--- config.mk ---
export PLATFORM = asap7
export DESIGN_NAME = cordic_mac_datapath
export DESIGN_NICKNAME = d
export VERILOG_FILES = /design/src/rtl/cordic_mac_datapath.sv
export SDC_FILE = /design/constraint.sdc
export NUM_CORES = 1
export LEC_CHECK = 0
export BUFFER_PORTS_ARGS = -buffer_cell BUFx2_ASAP7_75t_R
export CORE_MARGIN = 2.5
export CORE_UTILIZATION = 28
export CORNER = WC
export CTS_BUF_LIST = BUFx4_ASAP7_75t_R
export CTS_CLUSTER_DIAMETER = 40
export DETAILED_ROUTE_END_ITERATION = 6
export MAX_ROUTING_LAYER = M5
export SYNTH_ARGS = -nofsm -noshare
export SYNTH_HDL_FRONTEND = slang
export SYNTH_SLANG_ARGS = --single-unit
--- constraint.sdc ---
# times in ps, capacitances in fF
create_clock -name clk -period 1140 [get_ports clk]
set_clock_uncertainty 15 [all_clocks]
set_input_delay 57 -clock clk [delete_from_list [all_inputs] [get_ports clk]]
set_output_delay 57 -clock clk [all_outputs]
set_load 1 [all_outputs]
--- src/rtl/cordic_mac_datapath.sv ---
// Linear-mode CORDIC multiply-accumulate datapath: y_out = y_in + x_in * z_in.
// It applies one shift/add micro-rotation per clock under the control of an external
// iteration controller. That controller supplies iter/stop and observes the residual Zn.
module cordic_mac_datapath #(
  parameter int W     = 16,
  parameter int FRAC  = 12,
  parameter int GUARD = 2
) (
  input  logic         clk,
  input  logic         rst,
  input  logic         load,
  input  logic [W-1:0] x_in,
  input  logic [W-1:0] y_in,
  input  logic [W-1:0] z_in,
  input  logic [2:0]   iter,
  input  logic         stop,
  output logic [W-1:0] Zn,
  output logic [W-1:0] y_out,
  output logic         busy,
  output logic         done
);

  localparam int AW = W + GUARD;
  localparam logic [W-1:0] ONE = W'(1) << FRAC;
  localparam logic [W-1:0] POS_MAX = {1'b0, {(W-1){1'b1}}};
  localparam logic [W-1:0] NEG_MAX = {1'b1, {(W-1){1'b0}}};

  typedef enum logic {IDLE, RUN} state_t;

  state_t               state;
  logic signed [W-1:0]  x_r;
  logic signed [W-1:0]  z;
  logic signed [AW-1:0] y_acc;

  logic signed [AW-1:0] x_step;
  logic signed [W-1:0]  z_step;
  logic [W-1:0]         y_sat;
  logic                 z_neg;

  // Per-iteration increments and the saturated view of the accumulator.
  always_comb begin
    // NOTE: every output of this block gets a default first, so no latch can be inferred.
    x_step = '0;
    z_step = '0;
    y_sat  = y_acc[W-1:0];
    z_neg  = z[W-1];
    // The guard bits sign-extend x_r before the arithmetic shift.
    x_step = $signed({{GUARD{x_r[W-1]}}, x_r}) >>> iter;
    z_step = $signed(ONE >> iter);
    // If the guard bits and the W-bit sign bit disagree, the value does not fit in W bits.
    if (y_acc[AW-1:W-1] != {(GUARD+1){y_acc[W-1]}})
      y_sat = y_acc[AW-1] ? NEG_MAX : POS_MAX;
  end

  assign Zn = z;

  // Control state, operand capture, micro-rotation and result hand-off.
  always_ff @(posedge clk or posedge rst) begin
    // NOTE: sequential state uses non-blocking assignments so that all registers update together.
    if (rst) begin
      state <= IDLE;
      x_r   <= '0;
      z     <= '0;
      y_acc <= '0;
      y_out <= '0;
      busy  <= 1'b0;
      done  <= 1'b0;
    end else begin
      done <= 1'b0;
      unique case (state)
        IDLE: begin
          if (load) begin
            x_r   <= x_in;
            z     <= z_in;
            y_acc <= $signed({{GUARD{y_in[W-1]}}, y_in});
            busy  <= 1'b1;
            state <= RUN;
          end
        end
        RUN: begin
          if (stop) begin
            y_out <= y_sat;
            busy  <= 1'b0;
            done  <= 1'b1;
            state <= IDLE;
          end else if (z_neg) begin
            y_acc <= y_acc - x_step;
            z     <= z + z_step;
          end else begin
            y_acc <= y_acc + x_step;
            z     <= z - z_step;
          end
        end
        default: state <= IDLE;
      endcase
    end
  end

endmodule

== Word-level counts from Yosys, hierarchy flattened ==
Index checks and enable logic that the tools add are counted.

* Register bits after elaboration: 69
* Output and inout port bits: 34
* Word-level logic and storage cells: 40

* Add/subtract/negate cells: 4
* Equality and inequality tests: 4
* Shift-type cells: 2
* Mux-type cells: 18
* Bitwise logic cells: 1
* Reductions and logical operators: 4

{| class="wikitable"
|+ Operator list
! operator !! count
|-
| two-way mux 16 bit || 5
|-
| two-way mux 18 bit || 3
|-
| case mux 18 bit (2 select lines) || 1
|-
| case mux 16 bit (2 select lines) || 1
|-
| adder 18 bit || 1
|-
| >>> shifter 16 x 3 -> 18 bit || 1
|-
| subtractor 18 bit || 1
|-
| adder 16 bit || 1
|-
| >> shifter 13 x 3 -> 16 bit (first input constant) || 1
|-
| subtractor 16 bit || 1
|-
| AND reduction 2 bit || 4
|-
| two-way mux 1 bit || 6
|-
| != test 2 bit (second input constant) || 3
|-
| case mux 1 bit (2 select lines) || 2
|-
| != test 2 bit || 1
|-
| inverter 1 bit || 1
|}

== Longest topological paths before layout ==
Gate-level depths: netlist (run 1).

* Depth after elaboration: 5
* Gate-level depth with buffers: 19

== Least setup slack after synthesis (run 1) ==
No wires, ideal clock.

* Kind: register to register
* From: register z[15] (netlist: Zn[15])
* To: register z[13] (netlist: Zn[13])
* Setup time: 37.6 ps
* Data arrival time: 955.8 ps
* Data required time: 1087.4 ps
* Slack: 131.6 ps
* Cell stages (with the launch flop): 20
* Buffers on the path: 5
* Period minus slack after synthesis: 1008.4 ps
* Cells stage by stage: DFFASRHQNx1 BUFx2 BUFx2 BUFx2 BUFx2 OA211x2 BUFx2 FAx1 FAx1 FAx1 MAJx2 MAJx2 INVx1 FAx1 INVx1 FAx1 XNOR2x2 AND2x2 XNOR2x2 AOI21x1

* Longest elaborated chain between the ends: 3

{| class="wikitable"
|+ RTL lines
! element !! line !! source
|-
| start: declaration || 32 || <nowiki>logic signed [W-1:0] z;</nowiki>
|-
| start signal: assignment || 74 || <nowiki>z <= z_in;</nowiki>
|-
| start signal: assignment || 88 || <nowiki>z <= z + z_step;</nowiki>
|-
| start signal: assignment || 91 || <nowiki>z <= z - z_step;</nowiki>
|-
| two-way mux 16 bit || 86 || <nowiki>end else if (z_neg) begin</nowiki>
|-
| two-way mux 16 bit || 81 || <nowiki>if (stop) begin</nowiki>
|-
| case mux 16 bit (2 select lines) || 70 || <nowiki>unique case (state)</nowiki>
|}

Every way passes these cells. The select of a mux whose other input is x is not followed.
A chain may end at the register's enable or synchronous reset.

== Worst setup path in the final report (run 1) ==
* From: register x_r[4]
* To: register y_acc[14]

* Longest elaborated chain between the ends: 5

{| class="wikitable"
|+ RTL lines
! element !! line !! source
|-
| start: declaration || 31 || <nowiki>logic signed [W-1:0] x_r;</nowiki>
|-
| start signal: assignment || 73 || <nowiki>x_r <= x_in;</nowiki>
|-
| >>> shifter 16 x 3 -> 18 bit * || 48 || <nowiki>x_step = $signed({{GUARD{x_r[W-1]}}, x_r}) >>> iter;</nowiki>
|-
| adder 18 bit or subtractor 18 bit (tied branches) || 90, 87 ||
|-
| two-way mux 18 bit * || 86 ||
|-
| two-way mux 18 bit * || 81 ||
|-
| case mux 18 bit (2 select lines) * || 70 ||
|-
| end signal: assignment || 75 || <nowiki>y_acc <= $signed({{GUARD{y_in[W-1]}}, y_in});</nowiki>
|-
| end signal: assignment || 87 || <nowiki>y_acc <= y_acc - x_step;</nowiki>
|-
| end signal: assignment || 90 || <nowiki>y_acc <= y_acc + x_step;</nowiki>
|-
| end: declaration || 33 || <nowiki>logic signed [AW-1:0] y_acc;</nowiki>
|}

Every way passes the cells marked *; elsewhere a longest branch is shown, timed or not. The select of a mux whose other input is x is not followed.

==> metrics.cfg, run 1 <==
[timing]
worstMarginPinSlew_ps=256
tns_ps=0
max-slew-margin-rel_pct=19.9
hold_violations=0
rsz0062_at_grt=no
post-route-period-util_pct=81.1
finalMaxSlewViolations=0
clock.fmax_mhz=1080
fin_crit_ps=924
setup_viol=0

[worst_hold_path]
hold_path.class=input port to async pin

[logic_synthesis]
synthSimpleGateAreaFrac_pct=23.1
ys_types=46
synth.top_cell.area_share_pct=25.3
ys_warn_count=1
synth-xor-area-share_pct=6.98
avgSynthCellArea_sq_um=0.125
synth_top_area_cell=DFFASRHQNx1
synthTopCellsByArea=DFFASRHQNx1 (25%), OA21x2 (7.4%), AO21x1 (5.7%)
synthAdderAreaFrac_pct=2.58
synth_comb_area_leader=compound AO/OA/AOI/OAI gates
synthesis.instances=825
synth-seq-cells=69
synth_common_cells=INVx1 (82), OA21x2 (75), DFFASRHQNx1 (69), AO21x1 (67), NAND2x1 (67)
yosysMostFrequentCell=INVx1
synth-async-reset-ratio_pct=100
synth_ff_type=DFFASRHQNx1
seq_area_frac_synth_pct=25.3
synth_area_sq_um=103
synth_compound_area_share_pct=34.3

[pwr]
clock_power_share_pct=7.5
power_switching_mw=0.207
p_leak_nw=1070
finalPower_mw=0.489
sw_frac_of_total_pct=42.2
p_per_area_nw_per_um2=4160
power_frac_seq_pct=23.3
power_frac_comb_pct=69.2
ir_drop_mv=1.15
internal-power_mw=0.282

[route]
route.vias.total=8348
vias_per_cell=7.37
dr.pass1.iters=4
postRouteAntennaNets=0
routed_wl_mm=2.75
drt-wirelength-per-cell_um=2.43
dr.first_iter.drc_count=241
drc=0

[global_routing]
use_m2_pct=13.1
grt_max_degree=39
overflow=0
grt.busiest_layer=M2
grt_pass1_vias=7347
use_m4_pct=1.93
grt_pass1_wl_mm=4.14
grt.total_usage_pct=7.24
grt_use_m3_pct=10.6

[outcome]
status=complete, no violations

[floorplanning]
rows=70
die_h_um=24.2
dieArea_sq_um=586
coreArea_sq_um=362
die_w_um=24.2
pin_count=89
start_util_pct=28.5

[clocking]
cts_setup_buffers=0
clk_pin_slew_worst_paths_ps=39
clk_path_buf_depth=2
clk_latency_ps=98
cts_buffers=9
cts_max_level=3
cts.sinks=69
cts_tree=done
cts_root_buffer=BUFx4

[setup_path]
cpMaxStageDelayCell=DFFASRHQNx1
r2r-start=x_r[4]
cp_data_required_time_ps=1193
max_stage_delay_ps=114
critical_path.max_fanout=6
cp_num_buf_inv=1
end_kind=flop
cp.arrival_ps=977
startpoint_type=flop
worst_path_dominant_cell_family=compound AO/OA/AOI/OAI gates
cp-startpoint=x_r[4]
ff2ff_setup_slack_ps=216
worstSetupPathType=flop to flop
path_cells=INVx1 -> OA21x2 -> AOI221x1 -> AO21x1 -> XNOR2x2 -> FAx1 -> NAND2x1 -> AO222x2 -> OA31x2 -> AND5x1 -> AND2x2 -> OA31x2 -> AND4x1 -> NOR2x1 -> OA21x2 -> XNOR2x2 -> AO221x1

[place]
place_area_sq_um=113
place.gp.congestion=0.628
numPortBuffers=88
place_hpwl_mm=2.21

[flow_run]
cap_violations=0

[layout]
stdcell_area_sq_um=118
area_growth_pct=13.9
nNetsFinal=1048
antenna_cells=0
drive_above_1_share_pct=42.6

cell usage in the layout (no fill, tap or decap), types with 36 or more instances in the layout:
master,count
XNOR2x2,36
OA211x2,36
NAND2x1,67
AO21x1,67
AND2x2,40
DFFASRHQNx1,69
BUFx2,136
OA21x2,75
OR3x1,36
TIEHIx1,69
INVx1,80
final cells by class:
type | instances | area (sq um)
Fill cell | 1779 | 245
Clock buffer | 9 | 0.919
Tie cell | 69 | 3.02
Multi-Input combinational cell | 619 | 69.2
Sequential cell | 69 | 26.2
Timing Repair Buffer | 137 | 10.1
Tap cell | 140 | 4.08
Clock inverter | 7 | 0.612
Inverter | 82 | 3.63
through the flow:
step | cells | utilization, % | setup slack (ps) | hold WS (ps)
global placement | 1077 | 31.3 | 144 | 67.6
detailed placement | 1077 | 31.3 | 131 | 69.1
CTS | 1130 | 32.4 | 216 | 1.03
floorplan | 893 | - | 132 | 56.6
global route | 1132 | 32.5 | 184 | 3.11
finish | 1132 | 32.5 | 216 | 1.59
registers in the layout (all words and copies together), names as in the netlist:
| register | flops |
|---|---|
| y_acc | 18 |
| x_r | 16 |
| state | 1 |
| Zn | 16 |
| busy | 1 |
| done | 1 |
| y_out | 16 |
path summary, 6_finish.rpt:
kind,to,cells past startpoint
worst max register to register,y_acc[14],17
worst max-delay path,y_acc[14],17
worst min register to register,Zn[8],1
max in group asynchronous,y_acc[12],4
worst min-delay path,Zn[4],3
min in group clk,y_acc[17],4
tightest hold or removal path, stage by stage:
cell	delay [ps]
BUFx2	23
BUFx2	29
INVx3	59
repair_timing:
item,in CTS,in global routing
endpoints found under the hold margin,70,2
resized for setup,0,0
hold buffers,37,2
cells by family after synthesis:
kind of cell,after synthesis
buffers and inverters,136
flip-flops,69
other,1
XOR/XNOR,45
AND/OR/NAND/NOR,260
AO/OA/AOI/OAI,297
adder cells (fa/ha/maj),17
power groups by stage:
stage                     Clock, mW  Sequential (mW)  Combinational, mW
after global routing         0.0391            0.116              0.356
final                        0.0365            0.114              0.339
after global placement            0            0.115              0.336
after CTS                    0.0373            0.114              0.340
after detailed placement          0            0.116              0.338
after floorplan                   0            0.102              0.306
routing by layer:
metal	wire [um]	share of wire (%)	up-vias
M7	0	0	-
M6	0	0	0
M5	95	3.5	0
M4	253	9.2	62
M3	1280	46	431
M2	1120	41	4674
M1	-	-	3181
(Power assumes the default switching activity.)
==> run 2, diff against run 1 <==
clock period = 856 ps   (was 1140 ps; I/O delays follow)
==> metrics.cfg, run 2 (synthesis gave the netlist of run 1 again) <==
[route]
drc=0
dr.first_iter.drc_count=235
m2_length_mm=1.15
dr.pass1.iters=4
drt-wirelength-per-cell_um=2.16
routed_wl_mm=2.76
dr_wl_m4_um=194
m3_length_mm=1.32
vias_per_cell=6.88
route.vias.total=8785
postRouteAntennaNets=0

[timing]
finalMaxSlewViolations=0
max-slew-margin-rel_pct=22.0
worstMarginPinSlew_ps=250
post-route-period-util_pct=99.4
post-route-worst-setup-slack_ps=5.28
tns_ps=0
hold_violations=0
holdWs_ps=6.86
setup_viol=0
clock.fmax_mhz=1180
fin_crit_ps=851
rsz0062_at_grt=yes

[place]
place_ws_ps=-21.5
place_hpwl_mm=2.29
dp.cells=1205
place.gp.congestion=0.627
numPortBuffers=88
place_area_sq_um=123

[pwr]
p_leak_nw=1250
ir_drop_mv=1.51
finalPower_mw=0.690
p_per_area_nw_per_um2=5350

[clocking]
clk_latency_ps=98
clk_path_buf_depth=2
cts_tree=done
cts_max_level=3
cts_root_buffer=BUFx4
clk_pin_slew_worst_paths_ps=38
cts.sinks=69
cts_buffers=9

[setup_path]
end_kind=flop
startpoint_type=flop
critical_path.max_fanout=4
worstSetupPathType=flop to flop
cp.arrival_ps=903
cp_data_required_time_ps=908

[layout]
antenna_cells=0
fin_util_pct=35.6
fin_cells=1277
area_growth_pct=24.9
largest_register=y_acc
stdcell_area_sq_um=129
drive_above_1_share_pct=50.3
largest_register_ffs=18
nNetsFinal=1193
layout_commonest_cell=BUFx2
mostFrequentLayoutCells=BUFx2 (266), INVx1 (78), OA21x2 (75)

[worst_hold_path]
hold_path.class=input port to flop

[floorplanning]
pin_count=89
rows=70
start_util_pct=28.5
dieArea_sq_um=586
coreArea_sq_um=362
die_w_um=24.2
die_h_um=24.2

[flow_run]
cap_violations=0

[outcome]
status=complete, no violations

[global_routing]
grt.total_usage_pct=7.31
grt_pass1_wl_mm=4.24
grt_max_degree=45
overflow=0
grt_pass1_vias=7982

## run 2: cell count changes in the layout (fill, tap and decap cells not counted), sizes merged
| cell | delta |
|---|---|
| BUF | +145 |
## run 2: path summary, 6_finish.rpt
check / startpoint / to / slack (ps) / cells past startpoint
hold / removal: y_in[4] / y_acc[4] / 7 / 4
max in group asynchronous: rst / y_acc[7] / 617 / 5
min in group asynchronous: rst / Zn[1] / 17 / 4
hold reg to reg: Zn[6] / Zn[6] / 68 / 1
setup / recovery: x_r[7] / y_acc[14] / 5 / 17
setup reg to reg: x_r[7] / y_acc[14] / 5 / 17
## run 2: area by class of cell
class	instances	area (sq um)
Sequential cell	69	26.2
Clock inverter	7	0.612
Clock buffer	9	0.919
Inverter	82	3.66
Fill cell	1864	233
Timing Repair Buffer	282	21.1
Tap cell	140	4.08
Tie cell	69	3.02
Multi-Input combinational cell	619	69.5
## run 2: routing by layer
| layer | GRT usage (%) | vias to the layer above | share of wire [%] |
|---|---|---|---|
| M1 | - | 3471 | - |
| M2 | 13.0 | 4873 | 42 |
| M3 | 11.2 | 375 | 48 |
| M4 | 1.47 | 66 | 7.0 |
| M5 | 1.55 | 0 | 3.5 |
| M6 | - | 0 | 0 |
| M7 | - | - | 0 |
## run 2: critical path, cell delays in order (launching register included)
cell and delay [ps]:
DFFASRHQNx1 102, NAND2x1 36, OA211x2 49, AOI221x1 25
AO21x1 46, XNOR2x2 49, FAx1 51, NAND2x1 30
AO222x2 41, OA31x2 41, AND5x2 56, AND2x4 31
OA31x2 43, AND4x2 61, NOR2x1 24, OA21x2 39
XNOR2x2 42, AO221x1 34
## run 2: what timing repair did
item                                   4_1_cts  5_1_grt
resized for setup                            3        1
setup endpoints to repair                    3        5
pin swaps                                    9       11
setup buffers                                1        0
cloned                                       0        0
hold buffers                                50        6
endpoints found under the hold margin       76        6
## run 2: power breakdown
part	internal [mW]	total (mW)	switching, mW
sequential	0.115	0.147	0.0324
clock	0.0181	0.0486	0.0304
combinational	0.273	0.494	0.220
total	0.406	0.690	0.283
==> run 3, diff against run 2 <==
clock period = 720 ps   (was 856 ps; I/O delays follow)
==> metrics.cfg, run 3 (synthesis gave the netlist of run 1 again) <==
[timing]
fin_crit_ps=854
holdWs_ps=6.15
setup_viol=18
rsz0062_at_grt=yes
finalMaxSlewViolations=0
max-slew-margin-rel_pct=22.6
clock.fmax_mhz=1170
tns_ps=-1520
post-route-worst-setup-slack_ps=-134
hold_violations=0
post-route-period-util_pct=119
worstMarginPinSlew_ps=248

[setup_path]
cpMaxStageDelayCell=DFFASRHQNx1
end_kind=flop
path_cells=NAND2x1 -> OA211x2 -> AOI221x1 -> AO21x1 -> XNOR2x2 -> FAx1 -> NAND2x1 -> OR3x1 -> OR3x1 -> AND5x2 -> AND2x4 -> OA31x2 -> AND4x1 -> NOR2x1 -> OA21x2 -> XNOR2x2 -> AO221x1
max_stage_delay_ps=97
startpoint_type=flop
cp.arrival_ps=926
worstSetupPathType=flop to flop
critical_path.max_fanout=4
cp_data_required_time_ps=793

[route]
route.vias.total=9402
postRouteAntennaNets=0
drt-wirelength-per-cell_um=2.13
dr.first_iter.drc_count=268
vias_per_cell=6.76
dr.pass1.iters=4
routed_wl_mm=2.96
m2_length_mm=1.19
dr_wl_m4_um=227
m3_length_mm=1.45
top_layer_used=M5
drc=0

[outcome]
status=finished with violations
violations=negative setup slack

[place]
place_hpwl_mm=2.43
numPortBuffers=88
place.gp.congestion=0.645
dp.cells=1277

[floorplanning]
start_util_pct=28.5
rows=70
die_h_um=24.2
dieArea_sq_um=586
die_w_um=24.2
coreArea_sq_um=362
pin_count=89

[layout]
fin_cells=1391
largest_register=y_acc
drive_above_1_share_pct=55.8
layout_commonest_cell=BUFx2
multi_input_area_sq_um=69.7
largest_register_ffs=18
fill_cells=1848
nNetsFinal=1307
mostFrequentLayoutCells=BUFx2 (354), OA21x2 (75), INVx1 (74)
antenna_cells=0
fin_util_pct=38.2
area_growth_pct=33.9
regArea_sq_um=26.2

[clocking]
cts_buffers=9
cts_root_buffer=BUFx4
cts_max_level=3
clk_latency_ps=98
cts.sinks=69
clk_pin_slew_worst_paths_ps=36
clk_path_buf_depth=2
cts_tree=done

[global_routing]
grt_pass1_wl_mm=4.54
grt_max_degree=45
grt.total_usage_pct=7.84
grt_pass1_vias=8572
overflow=0

[pwr]
power_switching_mw=0.349
p_leak_nw=1410
clock_power_share_pct=6.4
sw_frac_of_total_pct=40.2
p_per_area_nw_per_um2=6270
internal-power_mw=0.517
power_frac_seq_pct=19.6
ir_drop_mv=1.74
power_frac_comb_pct=74.0

[flow_run]
cap_violations=0

[worst_hold_path]
hold_path.class=input port to flop

-- run 3: metrics by stage --
step	setup slack, ps	power (mW)	instance area (sq um)
after floorplan	-214	0.652	107
after detailed placement	-164	0.796	129
after CTS	-131	0.867	137
final	-134	0.868	138
after global placement	-150	0.791	129
after global routing	-158	0.906	138
-- run 3: worst paths after layout --
kind,startpoint,endpoint,slack [ps],cells after the start
max in group asynchronous,rst,y_acc[13],478,5
worst max register to register,x_r[7],y_acc[14],-134,17
worst min register to register,Zn[11],Zn[11],71,1
worst min-delay path,load,Zn[13],6,3
worst max-delay path,x_r[7],y_acc[14],-134,17
min in group asynchronous,rst,Zn[4],17,4
-- run 3: area by class of cell --
type,count,share of cell area (%)
Multi-Input combinational cell,619,50.3
Timing Repair Buffer,396,21.9
Sequential cell,69,18.9
Tap cell,140,2.95
Inverter,82,2.69
Tie cell,69,2.18
Clock buffer,9,0.664
Clock inverter,7,0.369
-- run 3: repair_timing --
action | 4_1_cts | 5_1_grt
gates resized for setup | 17 | 9
pin swaps | 28 | 15
setup endpoints to repair | 18 | 19
hold buffers | 73 | 11
setup buffers | 8 | 6
gates cloned | 0 | 0
hold endpoints to repair | 87 | 11
-- run 3: power groups by stage --
stage / combinational (mW) / clock [mW] / sequential [mW]
2_1_floorplan: 0.490 / 0 / 0.161
3_3_place_gp: 0.619 / 0 / 0.172
3_5_place_dp: 0.624 / 0 / 0.173
4_1_cts: 0.640 / 0.0571 / 0.170
5_1_grt: 0.673 / 0.0602 / 0.173
6_report: 0.642 / 0.0555 / 0.170
-- run 3: critical path: cells and delay by family (launching register included) --
kind | cells | cell delay, ps
adders and majority gates | 1 | 69
DFF | 1 | 97
xor gates and xnor gates | 2 | 111
AOI/OAI and AO/OA | 6 | 263
and+or+nand+nor | 8 | 288
-- run 3: metal layers --
layer / track usage (%) / vias up
M1: - / 3700
M2: 13.8 / 5227
M3: 12.1 / 415
M4: 1.65 / 60
M5: 1.57 / 0
M6: - / 0
M7: - / -
